<file path="src/rtl/pipeline_hazard_ctrl_if.sv">
// Stall/flush control bundle between the pipeline and the hazard controller.
// master = pipeline datapath side, slave = hazard controller.
interface pipeline_hazard_ctrl_if #(
    parameter int CNT_W = 32
);
    logic [4:0]       rs1_addr_id;
    logic [4:0]       rs2_addr_id;
    logic             rs1_valid_id;
    logic             rs2_valid_id;
    logic [4:0]       rd_addr_ex;
    logic             rd_valid_ex;
    logic             is_load_ex;
    logic             branch_taken_ex;
    logic             mem_req;
    logic             mem_ready;
    logic             halt_req;

    logic             stall_if;
    logic             stall_id;
    logic             stall_ex;
    logic             stall_mem;
    logic             flush_if_id;
    logic             flush_id_ex;
    logic             halted;
    logic             mem_timeout;
    logic [CNT_W-1:0] stall_cnt;
    logic [CNT_W-1:0] flush_cnt;

    modport master (
        output rs1_addr_id, rs2_addr_id,
        output rs1_valid_id, rs2_valid_id,
        output rd_addr_ex, rd_valid_ex,
        output is_load_ex, branch_taken_ex,
        output mem_req, mem_ready, halt_req,
        input  stall_if, stall_id,
        input  stall_ex, stall_mem,
        input  flush_if_id, flush_id_ex,
        input  halted, mem_timeout,
        input  stall_cnt, flush_cnt
    );

    modport slave (
        input  rs1_addr_id, rs2_addr_id,
        input  rs1_valid_id, rs2_valid_id,
        input  rd_addr_ex, rd_valid_ex,
        input  is_load_ex, branch_taken_ex,
        input  mem_req, mem_ready, halt_req,
        output stall_if, stall_id,
        output stall_ex, stall_mem,
        output flush_if_id, flush_id_ex,
        output halted, mem_timeout,
        output stall_cnt, flush_cnt
    );
endinterface

</file>
<file path="src/rtl/pipeline_hazard_ctrl.sv">
// Stall/flush sequencer for the 5-stage core: load-use bubble, dmem freeze,
// branch flush, debug halt/drain and saturating perf counters.
module pipeline_hazard_ctrl #(
    parameter int MEM_TIMEOUT  = 255,
    parameter int DRAIN_CYCLES = 3,
    parameter int CNT_W        = 32
) (
    input logic                   clk,
    input logic                   rst_n,
    pipeline_hazard_ctrl_if.slave hz
);
    localparam int WAIT_W = $clog2(MEM_TIMEOUT + 2);
    localparam int DRN_W  = $clog2(DRAIN_CYCLES + 2);

    typedef enum logic [1:0] {
        RUN,
        MEM_WAIT,
        DRAIN,
        HALTED
    } state_t;

    state_t            state;
    logic [WAIT_W-1:0] wait_cnt;
    logic [WAIT_W-1:0] wait_nxt;
    logic [DRN_W-1:0]  drain_cnt;
    logic              timeout_q;
    logic [CNT_W-1:0]  stall_q;
    logic [CNT_W-1:0]  flush_q;

    logic rs1_hit;
    logic rs2_hit;
    logic load_use;
    logic mem_busy;
    logic branch;

    logic s_if;
    logic s_id;
    logic s_ex;
    logic s_mem;
    logic f_if_id;
    logic f_id_ex;
    logic halt_o;

    assign rs1_hit = hz.rs1_valid_id &&
                     (hz.rs1_addr_id == hz.rd_addr_ex);
    assign rs2_hit = hz.rs2_valid_id &&
                     (hz.rs2_addr_id == hz.rd_addr_ex);

    assign load_use = hz.is_load_ex && hz.rd_valid_ex &&
                      (hz.rd_addr_ex != 5'd0) &&
                      (rs1_hit || rs2_hit);

    assign mem_busy = hz.mem_req && !hz.mem_ready;
    assign branch   = hz.branch_taken_ex;
    assign wait_nxt = wait_cnt + 1'b1;

    // Zero-latency controls; forced low while reset is asserted.
    always_comb begin
        s_if    = 1'b0;
        s_id    = 1'b0;
        s_ex    = 1'b0;
        s_mem   = 1'b0;
        f_if_id = 1'b0;
        f_id_ex = 1'b0;
        halt_o  = 1'b0;
        if (rst_n) begin
            unique case (state)
                RUN, MEM_WAIT: begin
                    unique case (1'b1)
                        mem_busy: begin
                            s_if  = 1'b1;
                            s_id  = 1'b1;
                            s_ex  = 1'b1;
                            s_mem = 1'b1;
                        end
                        (!mem_busy && branch): begin
                            f_if_id = 1'b1;
                            f_id_ex = 1'b1;
                        end
                        (!mem_busy && !branch && load_use): begin
                            s_if    = 1'b1;
                            s_id    = 1'b1;
                            f_id_ex = 1'b1;
                        end
                        default: ;
                    endcase
                end
                DRAIN: begin
                    if (mem_busy) begin
                        s_if  = 1'b1;
                        s_id  = 1'b1;
                        s_ex  = 1'b1;
                        s_mem = 1'b1;
                    end else begin
                        s_if    = 1'b1;
                        f_if_id = 1'b1;
                        f_id_ex = branch;
                    end
                end
                HALTED: begin
                    halt_o = 1'b1;
                    s_if   = 1'b1;
                    s_id   = 1'b1;
                    s_ex   = 1'b1;
                    s_mem  = 1'b1;
                end
                default: ;
            endcase
        end
    end

    always_ff @(posedge clk) begin
        if (!rst_n) begin
            state     <= RUN;
            wait_cnt  <= '0;
            drain_cnt <= '0;
            timeout_q <= 1'b0;
            stall_q   <= '0;
            flush_q   <= '0;
        end else begin
            unique case (state)
                RUN: begin
                    if (mem_busy) begin
                        state    <= MEM_WAIT;
                        wait_cnt <= '0;
                    end else if (hz.halt_req && !branch) begin
                        state     <= DRAIN;
                        drain_cnt <= DRN_W'(DRAIN_CYCLES);
                    end
                end
                MEM_WAIT: begin
                    if (!mem_busy) begin
                        state <= RUN;
                    end else begin
                        if (wait_cnt != WAIT_W'(MEM_TIMEOUT))
                            wait_cnt <= wait_nxt;
                        if (wait_nxt >= WAIT_W'(MEM_TIMEOUT))
                            timeout_q <= 1'b1;
                    end
                end
                DRAIN: begin
                    // Dropping the request aborts the drain.
                    if (!hz.halt_req) begin
                        state <= RUN;
                    end else if (!mem_busy) begin
                        drain_cnt <= drain_cnt - 1'b1;
                        if (drain_cnt <= DRN_W'(1))
                            state <= HALTED;
                    end
                end
                HALTED: begin
                    if (!hz.halt_req)
                        state <= RUN;
                end
                default: state <= RUN;
            endcase

            if (s_if && (stall_q != '1))
                stall_q <= stall_q + 1'b1;
            if (branch && f_if_id && (flush_q != '1))
                flush_q <= flush_q + 1'b1;
        end
    end

    assign hz.stall_if    = s_if;
    assign hz.stall_id    = s_id;
    assign hz.stall_ex    = s_ex;
    assign hz.stall_mem   = s_mem;
    assign hz.flush_if_id = f_if_id;
    assign hz.flush_id_ex = f_id_ex;
    assign hz.halted      = halt_o;
    assign hz.mem_timeout = timeout_q;
    assign hz.stall_cnt   = stall_q;
    assign hz.flush_cnt   = flush_q;
endmodule

</file>
<file path="src/flat_wrapper.sv">
// flat-port wrapper written by rule: the top's interface ports become plain ports
module pipeline_hazard_ctrl_flat 
#(
    parameter int MEM_TIMEOUT  = 255,
    parameter int DRAIN_CYCLES = 3,
    parameter int CNT_W        = 32
)
  (clk, rst_n, hz_rs1_addr_id, hz_rs2_addr_id, hz_rs1_valid_id, hz_rs2_valid_id, hz_rd_addr_ex, hz_rd_valid_ex, hz_is_load_ex, hz_branch_taken_ex, hz_mem_req, hz_mem_ready, hz_halt_req, hz_stall_if, hz_stall_id, hz_stall_ex, hz_stall_mem, hz_flush_if_id, hz_flush_id_ex, hz_halted, hz_mem_timeout, hz_stall_cnt, hz_flush_cnt);
  pipeline_hazard_ctrl_if #(.CNT_W(CNT_W)) hz_i ();
  input logic clk;
  input logic rst_n;
  input wire logic [$bits(hz_i.rs1_addr_id)-1:0] hz_rs1_addr_id;
  input wire logic [$bits(hz_i.rs2_addr_id)-1:0] hz_rs2_addr_id;
  input wire logic [$bits(hz_i.rs1_valid_id)-1:0] hz_rs1_valid_id;
  input wire logic [$bits(hz_i.rs2_valid_id)-1:0] hz_rs2_valid_id;
  input wire logic [$bits(hz_i.rd_addr_ex)-1:0] hz_rd_addr_ex;
  input wire logic [$bits(hz_i.rd_valid_ex)-1:0] hz_rd_valid_ex;
  input wire logic [$bits(hz_i.is_load_ex)-1:0] hz_is_load_ex;
  input wire logic [$bits(hz_i.branch_taken_ex)-1:0] hz_branch_taken_ex;
  input wire logic [$bits(hz_i.mem_req)-1:0] hz_mem_req;
  input wire logic [$bits(hz_i.mem_ready)-1:0] hz_mem_ready;
  input wire logic [$bits(hz_i.halt_req)-1:0] hz_halt_req;
  output wire logic [$bits(hz_i.stall_if)-1:0] hz_stall_if;
  output wire logic [$bits(hz_i.stall_id)-1:0] hz_stall_id;
  output wire logic [$bits(hz_i.stall_ex)-1:0] hz_stall_ex;
  output wire logic [$bits(hz_i.stall_mem)-1:0] hz_stall_mem;
  output wire logic [$bits(hz_i.flush_if_id)-1:0] hz_flush_if_id;
  output wire logic [$bits(hz_i.flush_id_ex)-1:0] hz_flush_id_ex;
  output wire logic [$bits(hz_i.halted)-1:0] hz_halted;
  output wire logic [$bits(hz_i.mem_timeout)-1:0] hz_mem_timeout;
  output wire logic [$bits(hz_i.stall_cnt)-1:0] hz_stall_cnt;
  output wire logic [$bits(hz_i.flush_cnt)-1:0] hz_flush_cnt;
  assign hz_i.rs1_addr_id = hz_rs1_addr_id;
  assign hz_i.rs2_addr_id = hz_rs2_addr_id;
  assign hz_i.rs1_valid_id = hz_rs1_valid_id;
  assign hz_i.rs2_valid_id = hz_rs2_valid_id;
  assign hz_i.rd_addr_ex = hz_rd_addr_ex;
  assign hz_i.rd_valid_ex = hz_rd_valid_ex;
  assign hz_i.is_load_ex = hz_is_load_ex;
  assign hz_i.branch_taken_ex = hz_branch_taken_ex;
  assign hz_i.mem_req = hz_mem_req;
  assign hz_i.mem_ready = hz_mem_ready;
  assign hz_i.halt_req = hz_halt_req;
  assign hz_stall_if = hz_i.stall_if;
  assign hz_stall_id = hz_i.stall_id;
  assign hz_stall_ex = hz_i.stall_ex;
  assign hz_stall_mem = hz_i.stall_mem;
  assign hz_flush_if_id = hz_i.flush_if_id;
  assign hz_flush_id_ex = hz_i.flush_id_ex;
  assign hz_halted = hz_i.halted;
  assign hz_mem_timeout = hz_i.mem_timeout;
  assign hz_stall_cnt = hz_i.stall_cnt;
  assign hz_flush_cnt = hz_i.flush_cnt;
  pipeline_hazard_ctrl #(.MEM_TIMEOUT(MEM_TIMEOUT), .DRAIN_CYCLES(DRAIN_CYCLES), .CNT_W(CNT_W)) u_core (.clk(clk), .rst_n(rst_n), .hz(hz_i));
endmodule
</file>
<file path="config.mk">
export PLATFORM = asap7
export DESIGN_NAME = pipeline_hazard_ctrl_flat
export DESIGN_NICKNAME = d
export VERILOG_FILES = /design/src/rtl/pipeline_hazard_ctrl_if.sv /design/src/rtl/pipeline_hazard_ctrl.sv /design/src/flat_wrapper.sv
export SDC_FILE = /design/constraint.sdc
export NUM_CORES = 1
export LEC_CHECK = 0
export BUFFER_PORTS_ARGS = -buffer_cell BUFx2_ASAP7_75t_R
export CAP_MARGIN = 20
export CELL_PAD_IN_SITES_DETAIL_PLACEMENT = 1
export CELL_PAD_IN_SITES_GLOBAL_PLACEMENT = 1
export CORE_AREA = 1 1 13.9 14.1
export CORNER = TC
export CTS_CLUSTER_DIAMETER = 10
export CTS_CLUSTER_SIZE = 10
export DETAILED_ROUTE_END_ITERATION = 7
export DIE_AREA = 0 0 14.9 15.1
export GPL_ROUTABILITY_DRIVEN = 0
export HOLD_SLACK_MARGIN = 6.0
export MAX_ROUTING_LAYER = M5
export PLACE_DENSITY = 0.87
export SYNTH_ARGS = -nofsm -noshare
export SYNTH_HDL_FRONTEND = slang
export SYNTH_SLANG_ARGS = --single-unit
</file>
<file path="constraint.sdc">
# times in ps, capacitances in fF
create_clock -name clk -period 339 [get_ports clk]
set_clock_uncertainty 15 [all_clocks]
set_input_delay 0 -clock clk [delete_from_list [all_inputs] [get_ports clk]]
set_output_delay 0 -clock clk [all_outputs]
set_load 3 [all_outputs]
</file>
==> results of run 1 <==
[metrics by stage]
step | setup TNS [ps] | utilization (%) | instances | hold WS (ps)
2_1_floorplan | -437 | - | 501 | 10.1
3_3_place_gp | -16.3 | 46.1 | 738 | 33.9
3_5_place_dp | -66.8 | 46.1 | 738 | 34.4
4_1_cts | -7.92 | 48.5 | 773 | 7.85
5_1_grt | -83.0 | 48.7 | 777 | 7.22
6_report | -22.8 | 48.7 | 777 | 10.8
[area by class of cell]
cell class	count	area share [%]
multi-input combinational	321	42.8
clock buffer	16	2.64
timing repair buffer	186	18.4
sequential	79	28.4
inverter	79	4.26
tap	96	3.45
[power groups by stage]
stage / Clock (mW) / Sequential [mW] / Combinational (mW)
final: 0.213 / 0.282 / 0.0763
after CTS: 0.216 / 0.282 / 0.0754
after floorplan: 0 / 0.293 / 0.0544
after global routing: 0.224 / 0.282 / 0.0800
after global placement: 0 / 0.293 / 0.0684
after detailed placement: 0 / 0.294 / 0.0700
[per-layer routing]
layer	GRT usage [%]	vias to the layer above
M1	-	2092
M2	17.1	2843
M3	18.3	235
M4	2.03	68
M5	3.10	0
M6	-	0
M7	-	-
[synthesized netlist by cell type (all sizes together) (4+ instances only)]
cell	instances
AND2	23
NOR2	9
OR3	36
OR4	24
AO21	11
AO32	4
XNOR2	21
OA211	25
OAI21	31
AOI21	4
BUF	22
OR2	19
INV	79
OA21	8
NOR3	5
OR5	17
AND4	8
AO31	4
DFFHQN	79
NAND2	23
AND3	38
[critical path, cell delays in order (launching register included)]
cell	delay [ps]
DFFHQNx1	57
OR5x1	60
OR3x1	37
OR4x1	52
NAND3x2	30
BUFx6f	27
OR5x1	25
BUFx3	19
AOI211x1	14
[state kept, by name (all words and copies together) (netlist names)]
name and flops:
u_core.hz.stall_cnt 32, u_core.hz.mem_timeout 1, u_core.drain_cnt 3, u_core.hz.flush_cnt 32, u_core.wait_cnt 9, u_core.state 2
[cells in the final DEF, fill, tap and decap left out, types with 3 or more instances in the layout]
cell type	n
AND4x1	8
OR3x1	36
OR2x2	19
AO21x1	9
INVx1	79
OR4x1	24
AND2x2	23
DFFHQNx1	79
NOR2x1	9
NOR3x1	5
OAI21x1	31
XNOR2x2	21
NAND2x1	23
BUFx2	112
BUFx4f	3
AO31x2	4
BUFx3	73
OR5x1	17
BUFx4	9
AOI21x1	4
OA21x2	8
OA211x2	25
AND3x1	37
AO32x1	4
[logic make-up after synthesis]
kind of cell / synth area share (%)
simple gates: 31.2
flops: 36.5
xor+xnor: 5.85
buf+inv: 8.74
compound gates: 17.7
[what timing repair did]
action | in CTS | in global routing
pin swaps | 5 | 13
cloned | 0 | 1
setup buffers | 6 | 3
gates resized for setup | 3 | 1
hold buffers | 13 | 0
endpoints found under the setup margin | 9 | 22
endpoints found under the hold margin | 20 | 0
[worst min-delay path by stage]
stage	end	slack (ps)	from
after global placement	u_core.drain_cnt[0]	34	rst_n
after detailed placement	u_core.drain_cnt[0]	34	rst_n
after floorplan	u_core.hz.flush_cnt[31]	10	rst_n
after global routing	u_core.state[1]	7	hz_halt_req
after CTS	u_core.wait_cnt[5]	8	hz_mem_ready
final	u_core.state[1]	11	hz_halt_req
==> reports/qor.yml, run 1 <==
placed_design:
  dp_hpwl_mm: 1.19
  dp_slack_ps: -16.1
  dpl_cell_area_sq_um: 76.8
  numPortBuffers: 96
detailed_routing:
  wl_m4_um: 91
  firstDrtPassIters: 3
  m2_length_um: 583
  vias: 5238
  ant_nets: 0
  highest_layer: "M5"
  drt_iter0_drc: 117
  drt-wirelength-per-cell_um: 1.99
  routed_wl_mm: 1.54
  drc: 0
  routed_via_density: 6.74
  wl_m3_um: 812
synthesis:
  synth_top_area_cell: "DFFHQNx1"
  yosysWarnings: 1
  synthArstFlopShare_pct: 0
  ys_ff_latch: 79
  yosysSeqAreaShare_pct: 36.5
  netlist_area_sq_um: 63.1
  synth_area_per_cell_sq_um: 0.126
  syn_nets: 526
  synth_cell_types: 32
  synth.area.top_cells: "DFFHQNx1 37%, OAI21x1 5.7%, INVx1 5.5%"
  synth-main-ff-cell: "DFFHQNx1"
  synthCells: 501
  synth_top_area_share_pct: 36.5
cells_and_area:
  n_fill_cell: 1157
  diodes: 0
  multiInputGateArea_sq_um: 34.7
  ff_latch_area_sq_um: 23.0
  final_area_sq_um: 81.1
  drive_gt1_share_pct: 45.7
  fin_nets: 701
  syn_to_final_growth_pct: 28.5
clocking:
  numCtsBuffers: 9
  clk_latency_ps: 64
  cts.clk_slew.worst_paths_ps: 25
  cts_tree: "done"
  clock_path_buffers: 2
  htree_levels: 3
  cts_num_sinks: 79
  cts_root_buf: "BUFx4"
global_route:
  grt.total_usage_pct: 10.9
  grt_pass1_wl_mm: 2.49
  grt_max_degree: 61
  grt-ovfl-total: 0
  grt_pass1_vias: 5357
power_and_ir_drop:
  p_leak_nw: 85.1
  swShare_pct: 24.4
  pwr-share-comb_pct: 13.4
  power_switching_mw: 0.139
  p_int_mw: 0.432
  peakVddDrop_uv: 1740
  p_seq_share_pct: 49.3
  clock_power_share_pct: 37.3
  finalPower_mw: 0.571
  power_density_mw_per_mm2: 7040
critical_path:
  worst_r2r_endpoint: "u_core.hz.stall_cnt[27]"
  startpoint_type: "flip-flop"
  crit_path_start: "u_core.hz.stall_cnt[17]"
  endpoint_kind: "flip-flop"
  crit_fanout: 6
  rr_worst_depth: 8
  cp.required_ps: 381
  r2r_start: "u_core.hz.stall_cnt[17]"
  setup.worst_path.class: "flip-flop to flip-flop"
  worstSetupEndpoint: "u_core.hz.stall_cnt[27]"
  r2r_setup_slack_ps: -5
  cp_data_arrival_time_ps: 386
die:
  fp.dieH_um: 15.1
  pin_count: 97
  dieWidth_um: 14.9
  start_util_pct: 37.9
  core-area_sq_um: 167
  rows: 48
  die_area_sq_um: 225
timing:
  setup_violations: 9
  rsz0062_at_grt: "yes"
  finalCritPeriodShare_pct: 101
  fin_ws_ps: -4.51
  min_period_ps: 344
  fmax_mhz: 2910
  drv_slew: 0
  hold_violations: 0
  worst_slew_pin_slew_ps: 161
  max-slew-margin-rel_pct: 49.6
worst_hold_path:
  min_delay_path_depth: 5
  hp-class: "input port to flip-flop"
run_status:
  violations: "negative setup slack"
  status: "finished with violations"
flow_run:
  drv_cap: 0
(Power assumes the default switching activity.)
==> inputs of run 2 (changes only) <==
- CTS_BUF_LIST: default -> BUFx8_ASAP7_75t_R BUFx16f_ASAP7_75t_R
==> run 2 against run 1 <==
Against the previous run: the run still ends with negative setup slack unresolved; final cell count shrank 1.0%; worst hold slack lost 1.9 ps; via count fell by 2.1%; critical path depth stayed put; first-iteration DRC count fell by 24%; critical endpoint unchanged.
==> reports/qor.yml, run 2 (synthesis results as in run 1) <==
global_route:
  grt.total_usage_pct: 10.7  # -0.22 points
  grt_pass1_vias: 5352  # -0.093%
  grt-ovfl-total: 0  # unchanged
  grt_pass1_wl_mm: 2.45  # -1.6%
  grt_max_degree: 61  # unchanged
cells_and_area:
  final_cell_mix: "103 x BUFx2, 81 x INVx1, 79 x DFFHQNx1"
  drive_gt1_share_pct: 44.7  # -0.94 points
  final_area_sq_um: 80.8  # -0.36%
  final_common_cell: "BUFx2"
  instances_no_fill: 769  # -1.0%
  syn_to_final_growth_pct: 28.1
  multiInputGateArea_sq_um: 34.7  # unchanged
  fin_nets: 693  # -1.1%
  ff_latch_area_sq_um: 23.0  # unchanged
  diodes: 0  # unchanged
  n_fill_cell: 1160  # +0.26%
power_and_ir_drop:
  p_leak_nw: 84.7  # -0.44%
  peakVddDrop_uv: 2190  # +26%
  power_density_mw_per_mm2: 7310  # +3.7%
placed_design:
  numPortBuffers: 96  # unchanged
  dpl_cell_area_sq_um: 76.8  # unchanged
  dp_hpwl_mm: 1.19  # unchanged
  dp.cells: 738  # unchanged
critical_path:
  cpPeakStageDelay_ps: 61  # about the same
  r2r_start: "u_core.hz.stall_cnt[17]"
  cp.required_ps: 370  # -11 ps
  setup.worst_path.class: "flip-flop to flip-flop"
  crit_top_cell: "OR5x1"
  crit_fanout: 5  # -1
  worst_r2r_endpoint: "u_core.hz.stall_cnt[27]"
  crit_path_start: "u_core.hz.stall_cnt[17]"
  path_cells: "OR5x1 -> OR3x1 -> OR4x1 -> NAND3x2 -> BUFx6f -> OR5x1 -> BUFx3 -> AOI211x1"
  worstSetupEndpoint: "u_core.hz.stall_cnt[27]"
  r2r_setup_slack_ps: -5  # about the same
  cp_data_arrival_time_ps: 376  # -10 ps
  rr_worst_depth: 8  # unchanged
  startpoint_type: "flip-flop"
  endpoint_kind: "flip-flop"
  slowest_stage: "OR5x1"
timing:
  finalCritPeriodShare_pct: 102  # +0.25 points
  min_period_ps: 344  # +0.854 ps
  worst_slew_pin_slew_ps: 156  # -5.01 ps
  max-slew-margin-rel_pct: 51.2  # +1.6 points
  hold_violations: 0  # unchanged
  fin_tns_setup_ps: -31.9  # -9.04 ps
  fin_ws_ps: -5.36  # -0.854 ps
  rsz0062_at_grt: "yes"
  drv_slew: 0  # unchanged
  setup_violations: 13  # +4
  fmax_mhz: 2900  # -0.25%
clocking:
  cts.clk_slew.worst_paths_ps: 16  # -8 ps
  clk_latency_ps: 54  # -10 ps
  cts_num_sinks: 79  # unchanged
  htree_levels: 3  # unchanged
  cts_root_buf: "BUFx8"
  clock_path_buffers: 2  # unchanged
  numCtsBuffers: 9  # unchanged
  cts_tree: "done"
die:
  fp.dieH_um: 15.1  # unchanged
  start_util_pct: 37.9  # unchanged
  die_area_sq_um: 225  # unchanged
  dieWidth_um: 14.9  # unchanged
  pin_count: 97  # unchanged
  rows: 48  # unchanged
  core-area_sq_um: 167  # unchanged
worst_hold_path:
  hp-class: "input port to flip-flop"
  min_from: "rst_n"
detailed_routing:
  routed_via_density: 6.67  # -1.1%
  routed_wl_mm: 1.52  # -1.6%
  drt-wirelength-per-cell_um: 1.98  # -0.53%
  ant_nets: 0  # unchanged
  vias: 5128  # -2.1%
  firstDrtPassIters: 3  # unchanged
  drc: 0  # unchanged
  drt_iter0_drc: 89  # -24%
flow_run:
  drv_cap: 0  # unchanged
run_status:
  violations: "negative setup slack"
  status: "finished with violations"
==> run 2: worst max-delay path, delay by kind of cell, from the launching register on <==
family / cells / cell delay (ps)
AO/OA/AOI/OAI: 1 / 14
buffers and inverters: 2 / 45
flip-flops: 1 / 55
AND/OR/NAND/NOR: 5 / 206
==> run 2: report_power, final <==
part           internal [mW]  total [mW]  switching [mW]
registers              0.282       0.284         0.00237
clock network          0.132       0.232          0.0999
logic                 0.0332      0.0740          0.0407
total                  0.447       0.590           0.143
==> run 2: final cells by class <==
type | count | share of cell area, %
clock inverter | 4 | 0.253
multi-input combinational | 321 | 43.0
clock buffer | 12 | 2.78
tap | 96 | 3.46
inverter | 79 | 4.28
sequential | 79 | 28.5
timing repair buffer | 178 | 17.7
==> run 2: per-layer routing <==
metal / GRT usage, % / vias up / part of all wire [%] / wire length, um
M1: - / 2075 / - / -
M2: 16.9 / 2777 / 38 / 574
M3: 18.0 / 215 / 53 / 805
M4: 1.91 / 61 / 5.7 / 86
M5: 2.87 / 0 / 3.5 / 53
M6: - / 0 / 0 / 0
M7: - / - / 0 / 0
==> run 2: how the worst min path moves through the flow <==
| stage | slack [ps] | cells past startpoint | end |
|---|---|---|---|
| floorplan | 10 | 2 | u_core.hz.flush_cnt[31] |
| global placement | 34 | 2 | u_core.drain_cnt[0] |
| detailed placement | 34 | 2 | u_core.drain_cnt[0] |
| CTS | 8 | 3 | u_core.drain_cnt[1] |
| global route | 11 | 3 | u_core.drain_cnt[1] |
| finish | 9 | 3 | u_core.drain_cnt[1] |
==> run 2: per-stage QoR <==
stage	hold slack, ps	power [mW]	setup WS, ps	util [%]
3_5_place_dp	34.4	0.364	-16.1	46.1
5_1_grt	10.6	0.603	-17.7	48.5
3_3_place_gp	33.9	0.362	-11.1	46.1
4_1_cts	7.59	0.591	-2.08	48.2
2_1_floorplan	10.1	0.348	-23.9	-
6_report	8.90	0.590	-5.36	48.5
==> run 2: timing repair <==
item	CTS	global route
setup buffers	4	3
resized for setup	2	3
hold buffers	7	0
pin swaps	5	12
setup endpoints to repair	9	18
cloned	0	1
hold endpoints to repair	14	0
==> inputs of run 3 (changes only) <==
- BUFFER_PORTS_ARGS: -buffer_cell BUFx2_ASAP7_75t_R -> -buffer_cell BUFx3_ASAP7_75t_R
- SETUP_SLACK_MARGIN: default -> 10.0
==> run 3 against run 2 <==
Against the previous run: the run still ends with negative setup slack unresolved; sequential power hardly changed; register-to-register slack better by 3 ps; total power is 1.9% lower; clock power is 7% lower; critical path type unchanged; largest power group unchanged.
==> reports/qor.yml, run 3 (synthesis results as in run 1) <==
global_route:
  grt.total_usage_pct: 11.1  # +0.41 points
  grt_pass1_wl_mm: 2.52  # +2.7%
  grt_pass1_vias: 5329  # -0.43%
  grt_max_degree: 77  # +26%
  grt-ovfl-total: 0  # unchanged
power_and_ir_drop:
  pwr-share-comb_pct: 13.6  # +1.1 points
  clock_power_share_pct: 37.3  # -2.0 points
  p_leak_nw: 91.2  # +7.6%
  swShare_pct: 24.1  # -0.14 points
  peakVddDrop_uv: 1960  # -10%
  p_seq_share_pct: 49.1  # +1.0 points
  power_switching_mw: 0.139  # -2.5%
  p_int_mw: 0.439  # -1.7%
  power_density_mw_per_mm2: 7000  # -4.2%
  finalPower_mw: 0.579  # -1.9%
critical_path:
  r2r_start: "u_core.hz.stall_cnt[20]"
  endpoint_kind: "flip-flop"
  worstSetupEndpoint: "u_core.hz.stall_cnt[7]"
  cp_data_arrival_time_ps: 374  # -2 ps
  startpoint_type: "flip-flop"
  crit_path_start: "u_core.hz.stall_cnt[20]"
  worst_r2r_endpoint: "u_core.hz.stall_cnt[7]"
  setup.worst_path.class: "flip-flop to flip-flop"
  cp.required_ps: 372  # +2 ps
  r2r_setup_slack_ps: -2  # +3 ps
  rr_worst_depth: 7  # -1
  crit_fanout: 8  # +3
cells_and_area:
  final_cell_mix: "173 x BUFx3, 82 x INVx1, 79 x DFFHQNx1"
  drive_gt1_share_pct: 45.1  # +0.34 points
  fin_nets: 700  # +1.0%
  syn_to_final_growth_pct: 31.2
  n_fill_cell: 1146  # -1.2%
  instances_no_fill: 775  # +0.78%
  diodes: 0  # unchanged
  final_common_cell: "BUFx3"
clocking:
  cts_root_buf: "BUFx8"
  htree_levels: 3  # unchanged
  cts_tree: "done"
  cts.clk_slew.worst_paths_ps: 16  # about the same
  cts_num_sinks: 79  # unchanged
  numCtsBuffers: 9  # unchanged
  clock_path_buffers: 2  # unchanged
  clk_latency_ps: 54  # about the same
detailed_routing:
  routed_wl_mm: 1.57  # +3.6%
  drt-wirelength-per-cell_um: 2.03  # +2.8%
  vias: 5190  # +1.2%
  drc: 0  # unchanged
  drt_iter0_drc: 107  # +20%
  routed_via_density: 6.70  # +0.43%
  ant_nets: 0  # unchanged
  firstDrtPassIters: 4  # +1
timing:
  max-slew-margin-rel_pct: 41.9  # -9.3 points
  finalCritPeriodShare_pct: 101  # -1.0 points
  drv_slew: 0  # unchanged
  min_period_ps: 341  # -3.46 ps
  fmax_mhz: 2930  # +1.0%
  fin_ws_ps: -1.90  # +3.46 ps
  hold_violations: 0  # unchanged
  worst_slew_pin_slew_ps: 186  # +29.9 ps
  rsz0062_at_grt: "yes"
  fin_tns_setup_ps: -2.95  # +28.9 ps
  setup_violations: 4  # -9
flow_run:
  drv_cap: 0  # unchanged
die:
  pin_count: 97  # unchanged
  fp.dieH_um: 15.1  # unchanged
  core-area_sq_um: 167  # unchanged
  die_area_sq_um: 225  # unchanged
  start_util_pct: 37.9  # unchanged
  rows: 48  # unchanged
  dieWidth_um: 14.9  # unchanged
run_status:
  status: "finished with violations"
  violations: "negative setup slack"
placed_design:
  numPortBuffers: 96  # unchanged
  dp_slack_ps: -18.0  # -1.91 ps
  dp_hpwl_mm: 1.19  # +0.13%
  dp.cells: 741  # +0.41%
worst_hold_path:
  hp-class: "input port to flip-flop"
==> run 3: cell type report <==
cell class / instances / area (sq um) / share of cell area (%)
clock buffer: 12 / 2.10 / 2.54
clock inverter: 3 / 0.131 / 0.159
inverter: 79 / 3.46 / 4.17
multi-input combinational: 322 / 35.0 / 42.3
sequential: 79 / 23.0 / 27.8
tap: 96 / 2.80 / 3.38
timing repair buffer: 184 / 16.2 / 19.6
==> run 3: power by group through the flow <==
stage	Clock [mW]	Combinational (mW)	Sequential [mW]
after floorplan	0	0.0544	0.293
after global placement	0	0.0718	0.293
after detailed placement	0	0.0735	0.294
after CTS	0.218	0.0777	0.285
after global routing	0.228	0.0821	0.284
final	0.216	0.0785	0.284
==> run 3: how the worst min path moves through the flow <==
stage,startpoint,cells after the start,end
after floorplan,rst_n,2,u_core.hz.flush_cnt[31]
after global placement,hz_halt_req,4,u_core.drain_cnt[2]
after detailed placement,hz_halt_req,4,u_core.drain_cnt[2]
after CTS,hz_branch_taken_ex,5,u_core.state[0]
after global routing,hz_branch_taken_ex,5,u_core.state[0]
final,hz_branch_taken_ex,5,u_core.state[0]
==> run 3: routing by layer <==
| metal | routed length (um) | track usage, % | vias up |
|---|---|---|---|
| M2 | 582 | 16.9 | 2806 |
| M6 | 0 | - | 0 |
| M4 | 86 | 2.01 | 75 |
| M1 | - | - | 2089 |
| M7 | 0 | - | - |
| M3 | 832 | 18.8 | 220 |
| M5 | 72 | 3.47 | 0 |
==> run 3: per-stage QoR <==
stage                     hold WS, ps  util, %  instance area, sq um
after floorplan                  10.1        -                  63.1
after global routing             11.6     49.7                  82.8
after CTS                        11.3     49.3                  82.1
after global placement           38.7     47.1                  78.4
after detailed placement         39.9     47.1                  78.4
final                            12.8     49.7                  82.8
==> run 3: repair_timing <==
item,CTS,global route
gates resized for setup,5,2
setup buffers,4,6
pin swaps,9,17
hold endpoints to repair,9,0
gates cloned,1,1
hold buffers,7,0
endpoints found under the setup margin,33,34
==> run 3: worst max-delay path, cell delays in order, from the launching register on <==
cell and delay (ps):
DFFHQNx1 54, OR5x1 59, OR3x1 38, OR4x2 53, NAND3x2 33, BUFx6f 31
OAI21x1 11, OA211x2 37
